## src/rtl/uart_stim_tx.sv

```systemverilog
// uart_stim_tx: parametrised UART transmitter fed by a circular byte FIFO
module uart_stim_tx #(
  parameter int DATA_BITS    = 8,
  parameter int PARITY       = 0,
  parameter int STOP_BITS    = 1,
  parameter int CLKS_PER_BIT = 16,
  parameter int ADDR_BITS    = 2
) (
  input  logic                 clk,
  input  logic                 reset,
  input  logic                 wr_en,
  input  logic [DATA_BITS-1:0] wr_data,
  output logic                 full,
  output logic                 empty,
  output logic                 overflow,
  output logic                 busy,
  output logic                 tx
);
  localparam int CNT_MAX = STOP_BITS * CLKS_PER_BIT - 1;
  localparam int CW = $clog2(CNT_MAX + 1);
  localparam logic [CW-1:0] BIT_LOAD = CW'(CLKS_PER_BIT - 1);
  localparam logic [CW-1:0] STOP_LOAD = CW'(CNT_MAX);
  localparam logic [ADDR_BITS:0] FULL_CNT = {1'b1, {ADDR_BITS{1'b0}}};
  typedef enum logic [2:0] {S_IDLE, S_START, S_DATA, S_PARITY, S_STOP} state_t;
  logic [DATA_BITS-1:0] mem [2**ADDR_BITS];
  logic [ADDR_BITS-1:0] wr_ptr_q, wr_ptr_d, rd_ptr_q, rd_ptr_d;
  logic [ADDR_BITS:0] count_q, count_d;
  logic overflow_q, overflow_d, tx_q, tx_d, par_q, par_d;
  state_t state_q, state_d;
  logic [CW-1:0] cnt_q, cnt_d;
  logic [3:0] bit_q, bit_d;
  logic [DATA_BITS-1:0] shift_q, shift_d, head;
  logic pop, push, last;
  assign full = count_q == FULL_CNT;
  assign empty = count_q == '0;
  assign overflow = overflow_q;
  assign busy = state_q != S_IDLE;
  assign tx = tx_q;
  assign head = mem[rd_ptr_q];
  assign last = cnt_q == '0;
  // FIFO bookkeeping: a full FIFO still accepts a write when a pop frees a slot that cycle
  always_comb begin
    push = wr_en && (!full || pop);
    overflow_d = wr_en && full && !pop;
    wr_ptr_d = push ? wr_ptr_q + 1'b1 : wr_ptr_q;
    rd_ptr_d = pop ? rd_ptr_q + 1'b1 : rd_ptr_q;
    count_d = count_q + (ADDR_BITS + 1)'(push) - (ADDR_BITS + 1)'(pop);
  end
  // Frame sequencer; parity is taken from the popped byte and held for the whole frame
  always_comb begin
    state_d = state_q;
    bit_d = bit_q;
    shift_d = shift_q;
    par_d = par_q;
    pop = 1'b0;
    cnt_d = (state_q == S_IDLE || last) ? cnt_q : cnt_q - 1'b1;
    case (state_q)
      S_IDLE: pop = !empty;
      S_START: if (last) begin
        state_d = S_DATA;
        bit_d = '0;
        cnt_d = BIT_LOAD;
      end
      S_DATA: if (last) begin
        shift_d = shift_q >> 1;
        bit_d = bit_q + 4'd1;
        cnt_d = BIT_LOAD;
        if (bit_q == 4'(DATA_BITS - 1)) begin
          state_d = (PARITY != 0) ? S_PARITY : S_STOP;
          cnt_d = (PARITY != 0) ? BIT_LOAD : STOP_LOAD;
        end
      end
      S_PARITY: if (last) begin
        state_d = S_STOP;
        cnt_d = STOP_LOAD;
      end
      S_STOP: if (last) begin
        pop = !empty;
        state_d = S_IDLE;
      end
      default: state_d = S_IDLE;
    endcase
    if (pop) begin
      state_d = S_START;
      shift_d = head;
      par_d = (^head) ^ (PARITY == 2);
      cnt_d = BIT_LOAD;
    end
    tx_d = state_d == S_START ? 1'b0 : state_d == S_DATA ? shift_d[0] : state_d == S_PARITY ? par_d : 1'b1;
  end
  // FIFO storage needs no reset; only the pointers and count define its contents
  always_ff @(posedge clk) begin
    if (push) mem[wr_ptr_q] <= wr_data;
  end
  // State registers; reset aborts any frame in flight and forces the line idle
  always_ff @(posedge clk or posedge reset) begin
    if (reset) begin
      wr_ptr_q <= '0;
      rd_ptr_q <= '0;
      count_q <= '0;
      overflow_q <= 1'b0;
      state_q <= S_IDLE;
      cnt_q <= '0;
      bit_q <= '0;
      shift_q <= '0;
      par_q <= 1'b0;
      tx_q <= 1'b1;
    end else begin
      wr_ptr_q <= wr_ptr_d;
      rd_ptr_q <= rd_ptr_d;
      count_q <= count_d;
      overflow_q <= overflow_d;
      state_q <= state_d;
      cnt_q <= cnt_d;
      bit_q <= bit_d;
      shift_q <= shift_d;
      par_q <= par_d;
      tx_q <= tx_d;
    end
  end
endmodule

```

## config.mk

```make
export PLATFORM = asap7
export DESIGN_NAME = uart_stim_tx
export DESIGN_NICKNAME = d
export VERILOG_FILES = /design/src/rtl/uart_stim_tx.sv
export SDC_FILE = /design/constraint.sdc
export NUM_CORES = 1
export LEC_CHECK = 0
export ABC_AREA = 1
export CAP_MARGIN = 0
export CORE_MARGIN = 1
export CORE_UTILIZATION = 40
export CORNER = BC
export DETAILED_ROUTE_END_ITERATION = 8
export DONT_BUFFER_PORTS = 1
export MAX_ROUTING_LAYER = M5
export PLACE_DENSITY = 0.56
export SETUP_SLACK_MARGIN = 20.0
export SYNTH_ARGS = -nofsm -noshare
export SYNTH_HDL_FRONTEND = slang
export SYNTH_SLANG_ARGS = --single-unit
```

## constraint.sdc

```tcl
# times in ps, capacitances in fF
create_clock -name clk -period 280 [get_ports clk]
set_clock_uncertainty 15 [all_clocks]
set_input_delay 56 -clock clk [delete_from_list [all_inputs] [get_ports clk]]
set_output_delay 56 -clock clk [all_outputs]
set_load 0.5 [all_outputs]
```

# Yosys cells after proc, flatten, opt, wreduce, memory -nomap -nowiden
# Memories as Yosys holds them, arrays and structs flattened.
# Cells that the tools add are included.
dict set report op_classes {
  muxes 25
  n_eq_ne 11
  n_addsub 6
  reduce_logical 19
}
# op n
set op_table {}
lappend op_table {{4-bit two-way mux} 6}
lappend op_table {{8-bit two-way mux} 3}
lappend op_table {{3-bit two-way mux} 6}
lappend op_table {{3-bit one-hot mux with 5 select lines} 1}
lappend op_table {{3-bit by 2-bit == test with 1-bit output (second input constant)} 4}
lappend op_table {{4-bit one-hot mux with 2 select lines} 1}
lappend op_table {{8-bit XOR reduction} 1}
lappend op_table {{1-bit two-way mux} 7}
lappend op_table {{3-bit by 1-bit == test with 1-bit output (second input constant)} 2}
lappend op_table {{3-bit == test (second input constant)} 2}
lappend op_table {{3-bit zero test} 2}
lappend op_table {{2-bit nonzero test} 3}
lappend op_table {{2-bit by 1-bit adder with 2-bit output (second input constant)} 2}
lappend op_table {{4-bit by 1-bit adder with 4-bit output (second input constant)} 1}
lappend op_table {{4-bit by 3-bit == test with 1-bit output (second input constant)} 1}
lappend op_table {{4-bit zero test} 1}
lappend op_table {{2-bit != test (second input constant)} 2}
lappend op_table {{4-bit by 1-bit subtractor with 4-bit output (second input constant)} 1}
lappend op_table {{3-bit by 1-bit adder with 3-bit output} 1}
lappend op_table {{1-bit logical AND} 3}
lappend op_table {{1-bit zero test} 3}
lappend op_table {{3-bit AND reduction} 1}
lappend op_table {{3-bit nonzero test} 1}
lappend op_table {{3-bit OR reduction} 1}
lappend op_table {{4 further kinds} 5}
dict set report totals {
  out_inout_bits 5
  ramBits 32
  ff_bits 29
  input_bits 11
  wordCells 73
  memories 1
}
# name depth word_bits rd rd_clocked_by_memory_dff wr line_no
set memory_table {}
lappend memory_table {mem 4 8 1 0 1 25} ;# logic [DATA_BITS-1:0] mem [2**ADDR_BITS];

# Depth between registers and ports, before layout
# Gate-level depths: netlist (run 1).
dict set report depth {
  ltp_word 9
  mapped_depth 11
  ltp_nobuf 10
}

# Worst setup path before layout (run 1)
# No wires, ideal clock.
dict set report synth_path {
  path_kind {reg2reg}
  from {reg cnt_q[0]}
  to {reg count_q[2]}
  t_arrival_ps 256.5
  setup_time_ps 14.7
  n_path_buf 0
  path_slack_ps -6.2
  stages_incl_launch_ff 11
  t_required_ps 250.3
  period_less_slack_ps 286.2
  cell_sequence {DFFASRHQNx1 -> AND2x4 -> NAND2x2 -> NOR2x2 -> OAI21x1 -> AO21x2 -> XOR2x2 -> NOR2x1 -> FAx1 -> XOR2x2 -> XOR2x2}
}
dict set report synth_via {
  elab_chain_len 7
}
# element line_no
set synth_lines {}
lappend synth_lines {{start: declaration} 30} ;# logic [CW-1:0] cnt_q, cnt_d;
lappend synth_lines {{start signal: assignment} 114} ;# cnt_q <= cnt_d;
lappend synth_lines {{4-bit zero test *} 40} ;# assign last = cnt_q == '0;
lappend synth_lines {{1-bit two-way mux *} 77} ;# S_STOP: if (last) begin
lappend synth_lines {{1-bit one-hot mux with 2 select lines *} 57} ;# case (state_q)
lappend synth_lines {{1-bit logical OR} 43} ;# push = wr_en && (!full || pop);
lappend synth_lines {{1-bit logical AND} 43}
lappend synth_lines {{3-bit by 1-bit adder with 3-bit output} 47} ;# count_d = count_q + (ADDR_BITS + 1)'(push) - (ADDR_BITS + 1)'(pop);
lappend synth_lines {{3-bit by 1-bit subtractor with 3-bit output *} 47}
lappend synth_lines {{net count_d[2]} 27} ;# logic [ADDR_BITS:0] count_q, count_d;
lappend synth_lines {{end signal: assignment} 111} ;# count_q <= count_d;
lappend synth_lines {{end: declaration} 27}
# The timed path passes the listed nets; every way through them passes the cells marked *.
# A chain may end at the register's enable or synchronous reset.

# Worst setup path in the final report (run 1)
dict set report layout_path {
  from {reg count_q[0]}
  to {reg count_q[2]}
}
dict set report layout_via {
  elab_chain_len 8
  word_cells_on_any_way 10
  cone_classes {2 x add/sub; 1 x eq/ne; 2 x mux; 5 x reduce/logical}
}
# element line_no
set layout_lines {}
lappend layout_lines {{3-bit zero test *} 35} ;# assign empty = count_q == '0;
lappend layout_lines {{net empty} 14} ;# output logic empty,
lappend layout_lines {{1-bit zero test *} {58, 78}}
lappend layout_lines {{1-bit two-way mux} 77}
lappend layout_lines {{1-bit one-hot mux with 2 select lines *} 57}
lappend layout_lines {{1-bit logical OR} 43}
lappend layout_lines {{1-bit logical AND} 43}
lappend layout_lines {{3-bit by 1-bit adder with 3-bit output} 47}
lappend layout_lines {{3-bit by 1-bit subtractor with 3-bit output *} 47}
lappend layout_lines {{net count_d[2]} 27}
# Marked as above.

==> results of run 1 <==
-- per-layer routing --
layer / vias to the layer above / track usage / wire length [µm]
M7: - / - / 0
M6: 0 / - / 0
M5: 0 / 0.0208 / 18
M4: 19 / 0.0187 / 35
M3: 77 / 0.112 / 345
M2: 1481 / 0.133 / 308
M1: 1106 / - / -
-- worst paths after layout --
check	endpoint	slack [ps]	depth (start not counted)
worst max-delay path	count_q[2]$_DFF_PP0_	26	9
worst min-delay path	overflow$_DFF_PP0_	5	2
worst max register to register	count_q[2]$_DFF_PP0_	26	9
worst min register to register	mem[1][4]$_DFFE_PP_	32	2
max in group asynchronous	state_q[1]$_DFF_PP0_	176	2
min in group asynchronous	cnt_q[3]$_DFF_PP0_	10	1
-- cell usage after synthesis (2+ instances only) --
library cell and number:
NOR2x1 55, NAND2x1 39, INVx1 35, OA21x2 35, DFFHQNx1 32, DFFASRHQNx1 29, OAI21x1 21, XOR2x2 15
AND3x1 10, AO21x1 9, AND2x2 5, AO221x1 5, NAND2x2 5, AOI21x1 3, BUFx2 3, BUFx6f 3
NOR2x2 3, BUFx12f 2
-- metrics by stage --
step	cell area (µm²)	setup slack, ps	setup TNS, ps	hold WS, ps	instances
after CTS	51.3	22.0	0	3.39	457
after floorplan	46.9	-6.21	-6.21	30.1	351
final	51.6	25.7	0	4.72	461
after detailed placement	48.7	20.7	0	31.4	429
after global placement	48.7	24.5	0	31.5	429
after global routing	51.6	18.4	0	1.75	461
-- what timing repair did --
action                                  4_1_cts  5_1_grt
hold endpoints to repair                     33        0
resized for setup                             0        0
hold buffers                                  9        0
pin swaps                                     3        3
setup buffers                                 3        4
cloned                                        0        0
endpoints found under the setup margin        1        2
-- power by group --
group	switching [mW]	internal (mW)	total, mW
combinational	0.515	0.570	1.09
clock	0.123	0.127	0.250
sequential	0.120	0.572	0.692
total	0.758	1.27	2.03
-- layout make-up --
class	instances	share of cell area
timing repair buffer	26	0.0426
tie	29	0.0246
tap	78	0.0440
clock buffer	13	0.0282
sequential	61	0.394
multi-input combinational	214	0.430
inverter	37	0.0325
clock inverter	3	0.00423
-- flip-flops by register name (all words and copies together) (netlist names) --
register	cells
mem	32
shift_q	8
bit_q	4
cnt_q	4
count_q	3
state_q	3
rd_ptr_q	2
wr_ptr_q	2
overflow	1
par_q	1
tx	1
-- cells by family (layout without fill, tap and decap cells) --
kind of cell | Yosys count | count (layout) | share of synthesized area
and+or+nand+nor | 120 | 120 | 0.242
AOI/OAI and AO/OA | 77 | 77 | 0.184
DFF | 61 | 61 | 0.445
buffers and inverters | 47 | 79 | 0.0671
xor gates and xnor gates | 16 | 16 | 0.0565
adders and majority gates | 1 | 1 | 0.00447
other | 1 | 29 | 0.000958
-- placed cells by master, fill, tap and decap left out --
cell type    count
BUFx6f           1
NAND2x2          5
BUFx3           16
AO32x1           1
AO21x1           9
BUFx4f           2
NOR2x1          55
OR3x1            1
TIEHIx1         29
BUFx12           1
FAx1             1
INVx3            3
NOR2x2           3
XOR2x2          15
AND2x4           1
OA21x2          35
AND3x2           1
BUFx4            9
AO221x1          5
DFFASRHQNx1     29
XOR2x1           1
BUFx2           10
INVx2            1
OAI21x1         21
AOI21x1          3
AO21x2           1
INVx4            1
NAND2x1         39
INVx1           35
AND2x2           5
AO221x2          1
DFFHQNx1        32
AND3x1          10
AO22x1           1
-- worst max-delay path: cells and delay by family (launching register included) --
kind            cells  cell delay [ps]
compound gates      2               30
flops               1               52
fa+ha+maj           1               19
simple gates        3               47
xor+xnor            3               78
==> results.ini, run 1 <==
[setup_path]
crit_chain=AND3x2 > NOR2x1 > OAI21x1 > AO21x2 > XOR2x2 > NOR2x1 > FAx1 > XOR2x2 > XOR2x2
cp.required_ps=299
critPathCaptureType=flip-flop
path_common_cell=XOR2x2
cp-start-kind=flip-flop
cp_slowest_cell=DFFASRHQNx1
cpPeakStageDelay_ps=52
path_class=reg2reg
r2r-start=count_q[0]$_DFF_PP0_
arrival_ps=274
worstPathMaxFanout=4
startpoint=count_q[0]$_DFF_PP0_

[die]
die_h_um=12.7
ios=16
core_area_um2=112
fp-row-count=39
die_area_um2=161
start_util=0.408
fp.dieW_um=12.7

[clock_tree]
cts.path.max_buffers=2
clkLatencyLatePin_ps=46
cts.sinks=61
cts_tree=done
cts_buffers=9
clkTransAtPathRegs_ps=16
h-tree-depth=3
cts_root_buffer=BUFx4

[logic_synthesis]
synth-seq-area-share=0.445
ys_ff_latch=61
synth_area_um2=45.7
synth_area_leaders=DFFASRHQNx1 (24%), DFFHQNx1 (20%), NOR2x1 (11%)
synth_top_flop_cell=DFFHQNx1
syn_area_per_cell_um2=0.141
syn_inst=323
yosysWarningCount=1
synth_top_area_frac=0.241
yosysUniqueCellTypes=32
synthArstFlopShare=0.475
synth_area_leader_cell=DFFASRHQNx1

[layout]
regArea_um2=20.3
drive_gt1_frac=0.290
areaGrowthSynthToFinish_pct=13.1
nFillCells=575
multi_input_area_um2=22.2
finalNetCount=390
num_antenna_cells=0
final_core_util=0.461

[grt]
grt_max_degree=20
grt_overflow=0
track_usage=0.0753
grt_pass1_vias=2512
grt_pass1_wl_um=1180

[route]
drt_iter0_markers=46
post-route-drc-count=0
first_pass_iters=4
post_drt_wl_per_cell_um=1.53
via_per_inst=5.82
routed_wirelength_um=707
via_count=2683
postRouteAntennaNets=0

[power]
power_mw=2.03
p_leak_nw=27.8
ir_worst_vdd_uv=10900
p_per_area_nw_per_um2=39300

[sta]
max_freq_mhz=3930
finalMaxSlewViolations=0
slew_headroom=0.623
tightestPinTransition_ps=120
fin_crit_ps=254
finalSetupViolations=0
rsz0062_at_grt=yes
post-route-period-util=0.908
hold_viol=0

[hold_path]
min_from=wr_en
worst_hold_path_type=in2reg

[placement]
hpwlAfterDp_um=505
port_buffers=0
place_congestion=0.559

[flow_run]
cap_violations=0

[run_status]
status=complete, no violations

Power figures use the tool's default switching activity.
==> run 2, diff against run 1 <==
Settings changed: GPL_TIMING_DRIVEN set to 0.
==> run 2 against run 1 <==
Effect of this change:
- worst setup slack got worse by 3.4 ps
- final cell count rose by 1.3%
- sequential share of layout area fell by 0.85 points
- largest power group unchanged
- highest routed layer unchanged
==> results.ini, run 2 (synthesis gave the netlist of run 1 again) <==
[die]
fp-row-count=39  ; unchanged
die_h_um=12.7  ; unchanged
ios=16  ; unchanged
core_area_um2=112  ; unchanged
start_util=0.408  ; unchanged
fp.dieW_um=12.7  ; unchanged
die_area_um2=161  ; unchanged

[grt]
grt_max_degree=30  ; +50%
grt_pass1_wl_um=1300  ; +10%
track_usage=0.0829  ; +0.00752
grt_pass1_vias=2685  ; +6.9%
grt_overflow=0  ; unchanged

[clock_tree]
cts.sinks=61  ; unchanged
cts.path.max_buffers=2  ; unchanged
cts_buffers=9  ; unchanged
cts_tree=done
h-tree-depth=3  ; unchanged
clkLatencyLatePin_ps=45  ; about the same
cts_root_buffer=BUFx4
clkTransAtPathRegs_ps=16  ; about the same

[setup_path]
crit_buf_inv=0  ; unchanged
worstPathMaxFanout=4  ; unchanged
cpPeakStageDelay_ps=47  ; -6 ps
r2r-start=cnt_q[1]$_DFF_PP0_
rr_worst_depth=10  ; +1
cp.required_ps=299  ; about the same
cp_slowest_cell=DFFASRHQNx1
crit_family=XOR/XNOR gates
crit_chain=AND2x4 > NAND2x2 > NOR2x2 > OAI21x1 > AO21x2 > XOR2x2 > NOR2x2 > FAx1 > XOR2x2 > XOR2x2
r2r-end=count_q[2]$_DFF_PP0_
critPathCaptureType=flip-flop
cp-start-kind=flip-flop
arrival_ps=277  ; +3 ps
r2r_setup_slack_ps=22  ; -3 ps
path_class=reg2reg
path_common_cell=XOR2x2

[route]
drt_iter0_markers=46  ; unchanged
post_drt_wl_per_cell_um=1.66  ; +8.2%
m3_length_um=393  ; +14%
postRouteAntennaNets=0  ; unchanged
routed_wirelength_um=775  ; +9.6%
wl_m2_um=327  ; +6.2%
via_per_inst=5.78  ; -0.62%
first_pass_iters=4  ; unchanged
wl_m4_um=33  ; -5.7%
via_count=2701  ; +0.67%
post-route-drc-count=0  ; unchanged

[layout]
areaGrowthSynthToFinish_pct=15.6
largestRegisters=mem: 32 flops, shift_q: 8 flops
instances_no_fill=467  ; +1.3%
drive_gt1_frac=0.308  ; +0.0187
num_antenna_cells=0  ; unchanged
largest_reg_flops=32  ; unchanged
final_cell_area_um2=52.8  ; +2.2%
mostFrequentLayoutCells=NOR2x1 (54), NAND2x1 (38), OA21x2 (35), INVx1 (34), DFFHQNx1 (32)
top_register=mem
mostFrequentLayoutCell=NOR2x1
finalNetCount=397  ; +1.8%

[sta]
finalSetupViolations=0  ; unchanged
hold_viol=0  ; unchanged
finalMaxSlewViolations=0  ; unchanged
rsz0062_at_grt=yes
max_freq_mhz=3880  ; -1.3%
fin_crit_ps=258  ; +3.40 ps
tightestPinTransition_ps=182  ; +61.7 ps
slew_headroom=0.431  ; -0.193
post-route-period-util=0.921  ; +0.0122

[power]
ir_worst_vdd_uv=13200  ; +21%
p_per_area_nw_per_um2=39200  ; -0.17%
p_leak_nw=29.5  ; +6.0%

[placement]
dp.cells=429  ; unchanged
hpwlAfterDp_um=538  ; +6.6%
dpl-instance-area_um2=49.1  ; +0.93%
port_buffers=0  ; unchanged
place_congestion=0.560  ; +0.13%

[hold_path]
min_from=wr_en
holdPathEnd=overflow$_DFF_PP0_
holdPathStages=2  ; unchanged
worst_hold_path_type=in2reg

[flow_run]
cap_violations=0  ; unchanged

[run_status]
status=complete, no violations

-- run 2: layer usage --
metal | part of all wire | track usage | vias to the layer above
M1 | - | - | 1118
M2 | 0.42 | 0.140 | 1494
M3 | 0.51 | 0.129 | 69
M4 | 0.043 | 0.0169 | 20
M5 | 0.027 | 0.0238 | 0
M6 | 0 | - | 0
M7 | 0 | - | -
-- run 2: repair_timing --
action                     CTS  global route
setup endpoints to repair   35            11
setup buffers                6             8
hold endpoints to repair    33             0
gates resized for setup      3             4
pin swaps                    3             7
hold buffers                 9             0
-- run 2: cell type report --
type	instances	area, µm²
fill	594	59.2
multi-input combinational	214	22.3
sequential	61	20.3
tap	78	2.27
timing repair buffer	23	1.88
inverter	37	1.71
buffer	10	1.55
clock buffer	13	1.30
tie	29	1.27
clock inverter	2	0.146
-- run 2: through the flow --
step	total power, mW	TNS [ps]	setup slack (ps)	hold WS [ps]	util
after floorplan	1.70	-6.21	-6.21	30.1	-
after global placement	1.79	-22.4	-22.4	31.3	0.439
after detailed placement	1.79	-23.1	-23.1	31.3	0.439
after CTS	2.04	0	13.0	2.02	0.463
after global routing	2.15	0	13.5	0.193	0.471
final	2.07	0	22.3	3.23	0.471
-- run 2: report_power, final --
part	switching, mW	total, mW	internal (mW)
sequential	0.121	0.694	0.573
combinational	0.534	1.15	0.615
clock	0.119	0.225	0.106
-- run 2: worst max-delay path by stage --
| stage | start | endpoint | slack (ps) | cells after the start |
|---|---|---|---|---|
| after floorplan | cnt_q[0]$_DFF_PP0_ | count_q[2]$_DFF_PP0_ | -6 | 10 |
| after global placement | cnt_q[0]$_DFF_PP0_ | count_q[2]$_DFF_PP0_ | -22 | 10 |
| after detailed placement | cnt_q[0]$_DFF_PP0_ | count_q[2]$_DFF_PP0_ | -23 | 10 |
| after CTS | cnt_q[1]$_DFF_PP0_ | count_q[2]$_DFF_PP0_ | 13 | 10 |
| after global routing | cnt_q[1]$_DFF_PP0_ | count_q[2]$_DFF_PP0_ | 14 | 10 |
| final | cnt_q[1]$_DFF_PP0_ | count_q[2]$_DFF_PP0_ | 22 | 10 |
-- run 2: worst reg2reg max path, stage delays in order (launching register included) --
cell         delay, ps
DFFASRHQNx1         47
AND2x4              20
NAND2x2             10
NOR2x2              10
OAI21x1             17
AO21x2              20
XOR2x2              28
NOR2x2              11
FAx1                17
XOR2x2              28
XOR2x2              23
==> run 3, diff against run 2 <==
Settings changed: ABC_AREA 1 to not set.
==> run 3 against run 2 <==
Effect of this change:
- flip-flop and latch count is the same
- highest routed layer unchanged
- critical endpoint unchanged
- largest cell class unchanged
- routed wire length increased by 3.9%
- critical path depth unchanged
- synthesized cell count is 1.5% higher
- combinational power hardly changed
- die area increased by 9.1%
- first-iteration DRC count fell by 2.2%
- total power up 9.5%
- fmax increased by 1.6%
==> results.ini, run 3 <==
[run_status]
status=complete, no violations

[setup_path]
path_class=reg2reg
crit_buf_inv=2  ; +2
cp_slowest_cell=DFFASRHQNx1
critPathCaptureType=flip-flop
arrival_ps=271  ; -6 ps
cp-start-kind=flip-flop
worstPathMaxFanout=9  ; +5
cp.required_ps=297  ; -2 ps
cpPeakStageDelay_ps=47  ; about the same
crit_family=XOR/XNOR gates
crit_chain=AND4x1 > BUFx6f > OA21x2 > BUFx6f > NAND2x2 > OA21x2 > NOR2x1 > FAx1 > XNOR2x2 > XNOR2x2

[clock_tree]
clkTransAtPathRegs_ps=17  ; about the same
cts_root_buffer=BUFx4
cts_tree=done
cts.sinks=61  ; unchanged
cts.path.max_buffers=2  ; unchanged
clkLatencyLatePin_ps=47  ; about the same
cts_buffers=9  ; unchanged
h-tree-depth=3  ; unchanged

[grt]
grt_max_degree=30  ; unchanged
track_usage=0.0797  ; -0.00318
grt_overflow=0  ; unchanged
grt_pass1_vias=2836  ; +5.6%
grt_pass1_wl_um=1370  ; +5.7%

[route]
postRouteAntennaNets=0  ; unchanged
first_pass_iters=3  ; -1
post_drt_wl_per_cell_um=1.69  ; +2.1%
post-route-drc-count=0  ; unchanged
drt_iter0_markers=45  ; -2.2%
routed_wirelength_um=805  ; +3.9%
via_per_inst=6.36  ; +10%
via_count=3022  ; +12%

[flow_run]
cap_violations=0  ; unchanged

[logic_synthesis]
yosysWarningCount=1  ; unchanged
syn_inst=328  ; +1.5%
synth_area_leader_cell=DFFASRHQNx1
ys_ff_latch=61  ; unchanged
synth-seq-area-share=0.402  ; -0.0436
synth_top_flop_cell=DFFHQNx1
syn_area_per_cell_um2=0.154  ; +9.2%
synth_area_leaders=DFFASRHQNx1 (22%), DFFHQNx1 (18%), AO211x2 (9.2%)
synth_commonest_cells=OA21x2 (42), NAND2x1 (41), DFFHQNx1 (32), DFFASRHQNx1 (29), AND2x2 (22)
yosysUniqueCellTypes=35  ; +9.4%
yosysMostFrequentCell=OA21x2
synth_top_area_frac=0.217  ; -0.0236
synth_area_um2=50.6  ; +11%
synthArstFlopShare=0.475  ; unchanged

[sta]
slew_headroom=0.429  ; -0.00128
finalSetupTns_ps=0  ; unchanged
finalMaxSlewViolations=0  ; unchanged
max_freq_mhz=3940  ; +1.6%
rsz0062_at_grt=no
hold_viol=0  ; unchanged
fin_crit_ps=254  ; -4.12 ps
setup_ws_ps=26.4  ; +4.12 ps
whs_ps=11.1  ; +7.91 ps
post-route-period-util=0.906  ; -0.0147
tightestPinTransition_ps=183  ; +0.409 ps
finalSetupViolations=0  ; unchanged

[layout]
instances_no_fill=475  ; +1.7%
nFillCells=638  ; +7.4%
areaGrowthSynthToFinish_pct=16.3
mostFrequentLayoutCells=OA21x2 (42), NAND2x1 (39), DFFHQNx1 (32), DFFASRHQNx1 (29), TIEHIx1 (29)
mostFrequentLayoutCell=OA21x2
top_register=mem
num_antenna_cells=0  ; unchanged
largestRegisters=mem: 32 flops, shift_q: 8 flops
finalNetCount=400  ; +0.76%
final_core_util=0.476  ; +0.00438
drive_gt1_frac=0.438  ; +0.129
largest_reg_flops=32  ; unchanged

[die]
fp-row-count=41  ; +5.1%
die_h_um=13.2  ; +4.5%
fp.dieW_um=13.2  ; +4.5%
die_area_um2=176  ; +9.1%
start_util=0.409  ; +0.00145
core_area_um2=124  ; +10%
ios=16  ; unchanged

[placement]
pre_cts_slack_ps=9.44  ; +32.5 ps
port_buffers=0  ; unchanged
hpwlAfterDp_um=607  ; +13%
dp.cells=438  ; +2.1%
place_congestion=0.538  ; -3.9%

[hold_path]
worst_hold_path_type=in2reg

[power]
p_per_area_nw_per_um2=38500  ; -1.8%
p_leak_nw=33.3  ; +13%
ir_worst_vdd_uv=16700  ; +27%

run 3: cell count changes in the layout (fill, tap and decap cells not counted), sizes merged, moves of 7 or more:
cell and change:
AND2 +16, AO211 +20, AOI211 +13, BUF +9
INV -17, NOR2 -52, OA21 +7, OA211 +10
OAI21 -13, OR3 +11, XNOR2 +7, XOR2 -14
run 3: what timing repair did:
| action | 4_1_cts | 5_1_grt |
|---|---|---|
| hold buffers | 9 | 1 |
| setup endpoints to repair | 1 | 1 |
| hold endpoints to repair | 33 | 1 |
| gates cloned | 0 | 0 |
| resized for setup | 2 | 1 |
| setup buffers | 6 | 5 |
| pin swaps | 1 | 3 |
run 3: final timing paths:
| kind | from | endpoint | slack [ps] | cells past startpoint |
|---|---|---|---|---|
| max in group asynchronous | reset | tx$_DFF_PP1_ | 158 | 1 |
| min | wr_data[2] | mem[1][2]$_DFFE_PP_ | 11 | 2 |
| min reg2reg | shift_q[6]$_DFFE_PP0P_ | shift_q[6]$_DFFE_PP0P_ | 23 | 1 |
| max reg2reg | cnt_q[1]$_DFF_PP0_ | count_q[2]$_DFF_PP0_ | 26 | 10 |
| max | cnt_q[1]$_DFF_PP0_ | count_q[2]$_DFF_PP0_ | 26 | 10 |
| min in group asynchronous | reset | wr_ptr_q[0]$_DFFE_PP0P_ | 26 | 1 |
run 3: cell type report:
type,count,area [µm²],share of cell area
Timing Repair Buffer,21,1.75,0.0297
Sequential cell,61,20.3,0.345
Clock buffer,13,2.35,0.0399
Inverter,19,0.904,0.0154
Multi-Input combinational cell,226,26.6,0.452
Buffer,21,3.08,0.0523
Clock inverter,3,0.204,0.00347
Tie cell,29,1.27,0.0216
Tap cell,82,2.39,0.0406
run 3: cells by family after synthesis:
family / count (synthesis) / synth area share
AO/OA/AOI/OAI: 118 / 0.317
AND/OR/NAND/NOR: 98 / 0.172
flip-flops: 61 / 0.402
buffers and inverters: 40 / 0.0761
XOR/XNOR: 9 / 0.0285
adder cells (fa/ha/maj): 1 / 0.00403
other: 1 / 0.000864
run 3: power by group:
group	switching [mW]	internal [mW]	total, mW	leakage (nW)
clock	0.133	0.232	0.365	2.27
sequential	0.135	0.588	0.724	7.92
combinational	0.523	0.652	1.18	23.1
run 3: routing by layer:
| metal | wire length (µm) | track usage | share of wire |
|---|---|---|---|
| M7 | 0 | - | 0 |
| M6 | 0 | - | 0 |
| M5 | 22 | 0.0226 | 0.027 |
| M4 | 31 | 0.0218 | 0.039 |
| M3 | 393 | 0.115 | 0.49 |
| M2 | 357 | 0.142 | 0.44 |
run 3: through the flow:
| step | power, mW | area [µm²] |
|---|---|---|
| 2_1_floorplan | 1.77 | 52.0 |
| 3_3_place_gp | 1.85 | 54.4 |
| 3_5_place_dp | 1.86 | 54.4 |
| 4_1_cts | 2.25 | 58.2 |
| 5_1_grt | 2.35 | 58.8 |
| 6_report | 2.26 | 58.8 |
run 3: worst reg2reg max path: cells and delay by family, from the launching register on:
kind            cells  stage delay, ps
xor+xnor            2              48
flops               1              47
simple gates        3              41
compound gates      2              39
buf+inv             2              32
fa+ha+maj           1              19
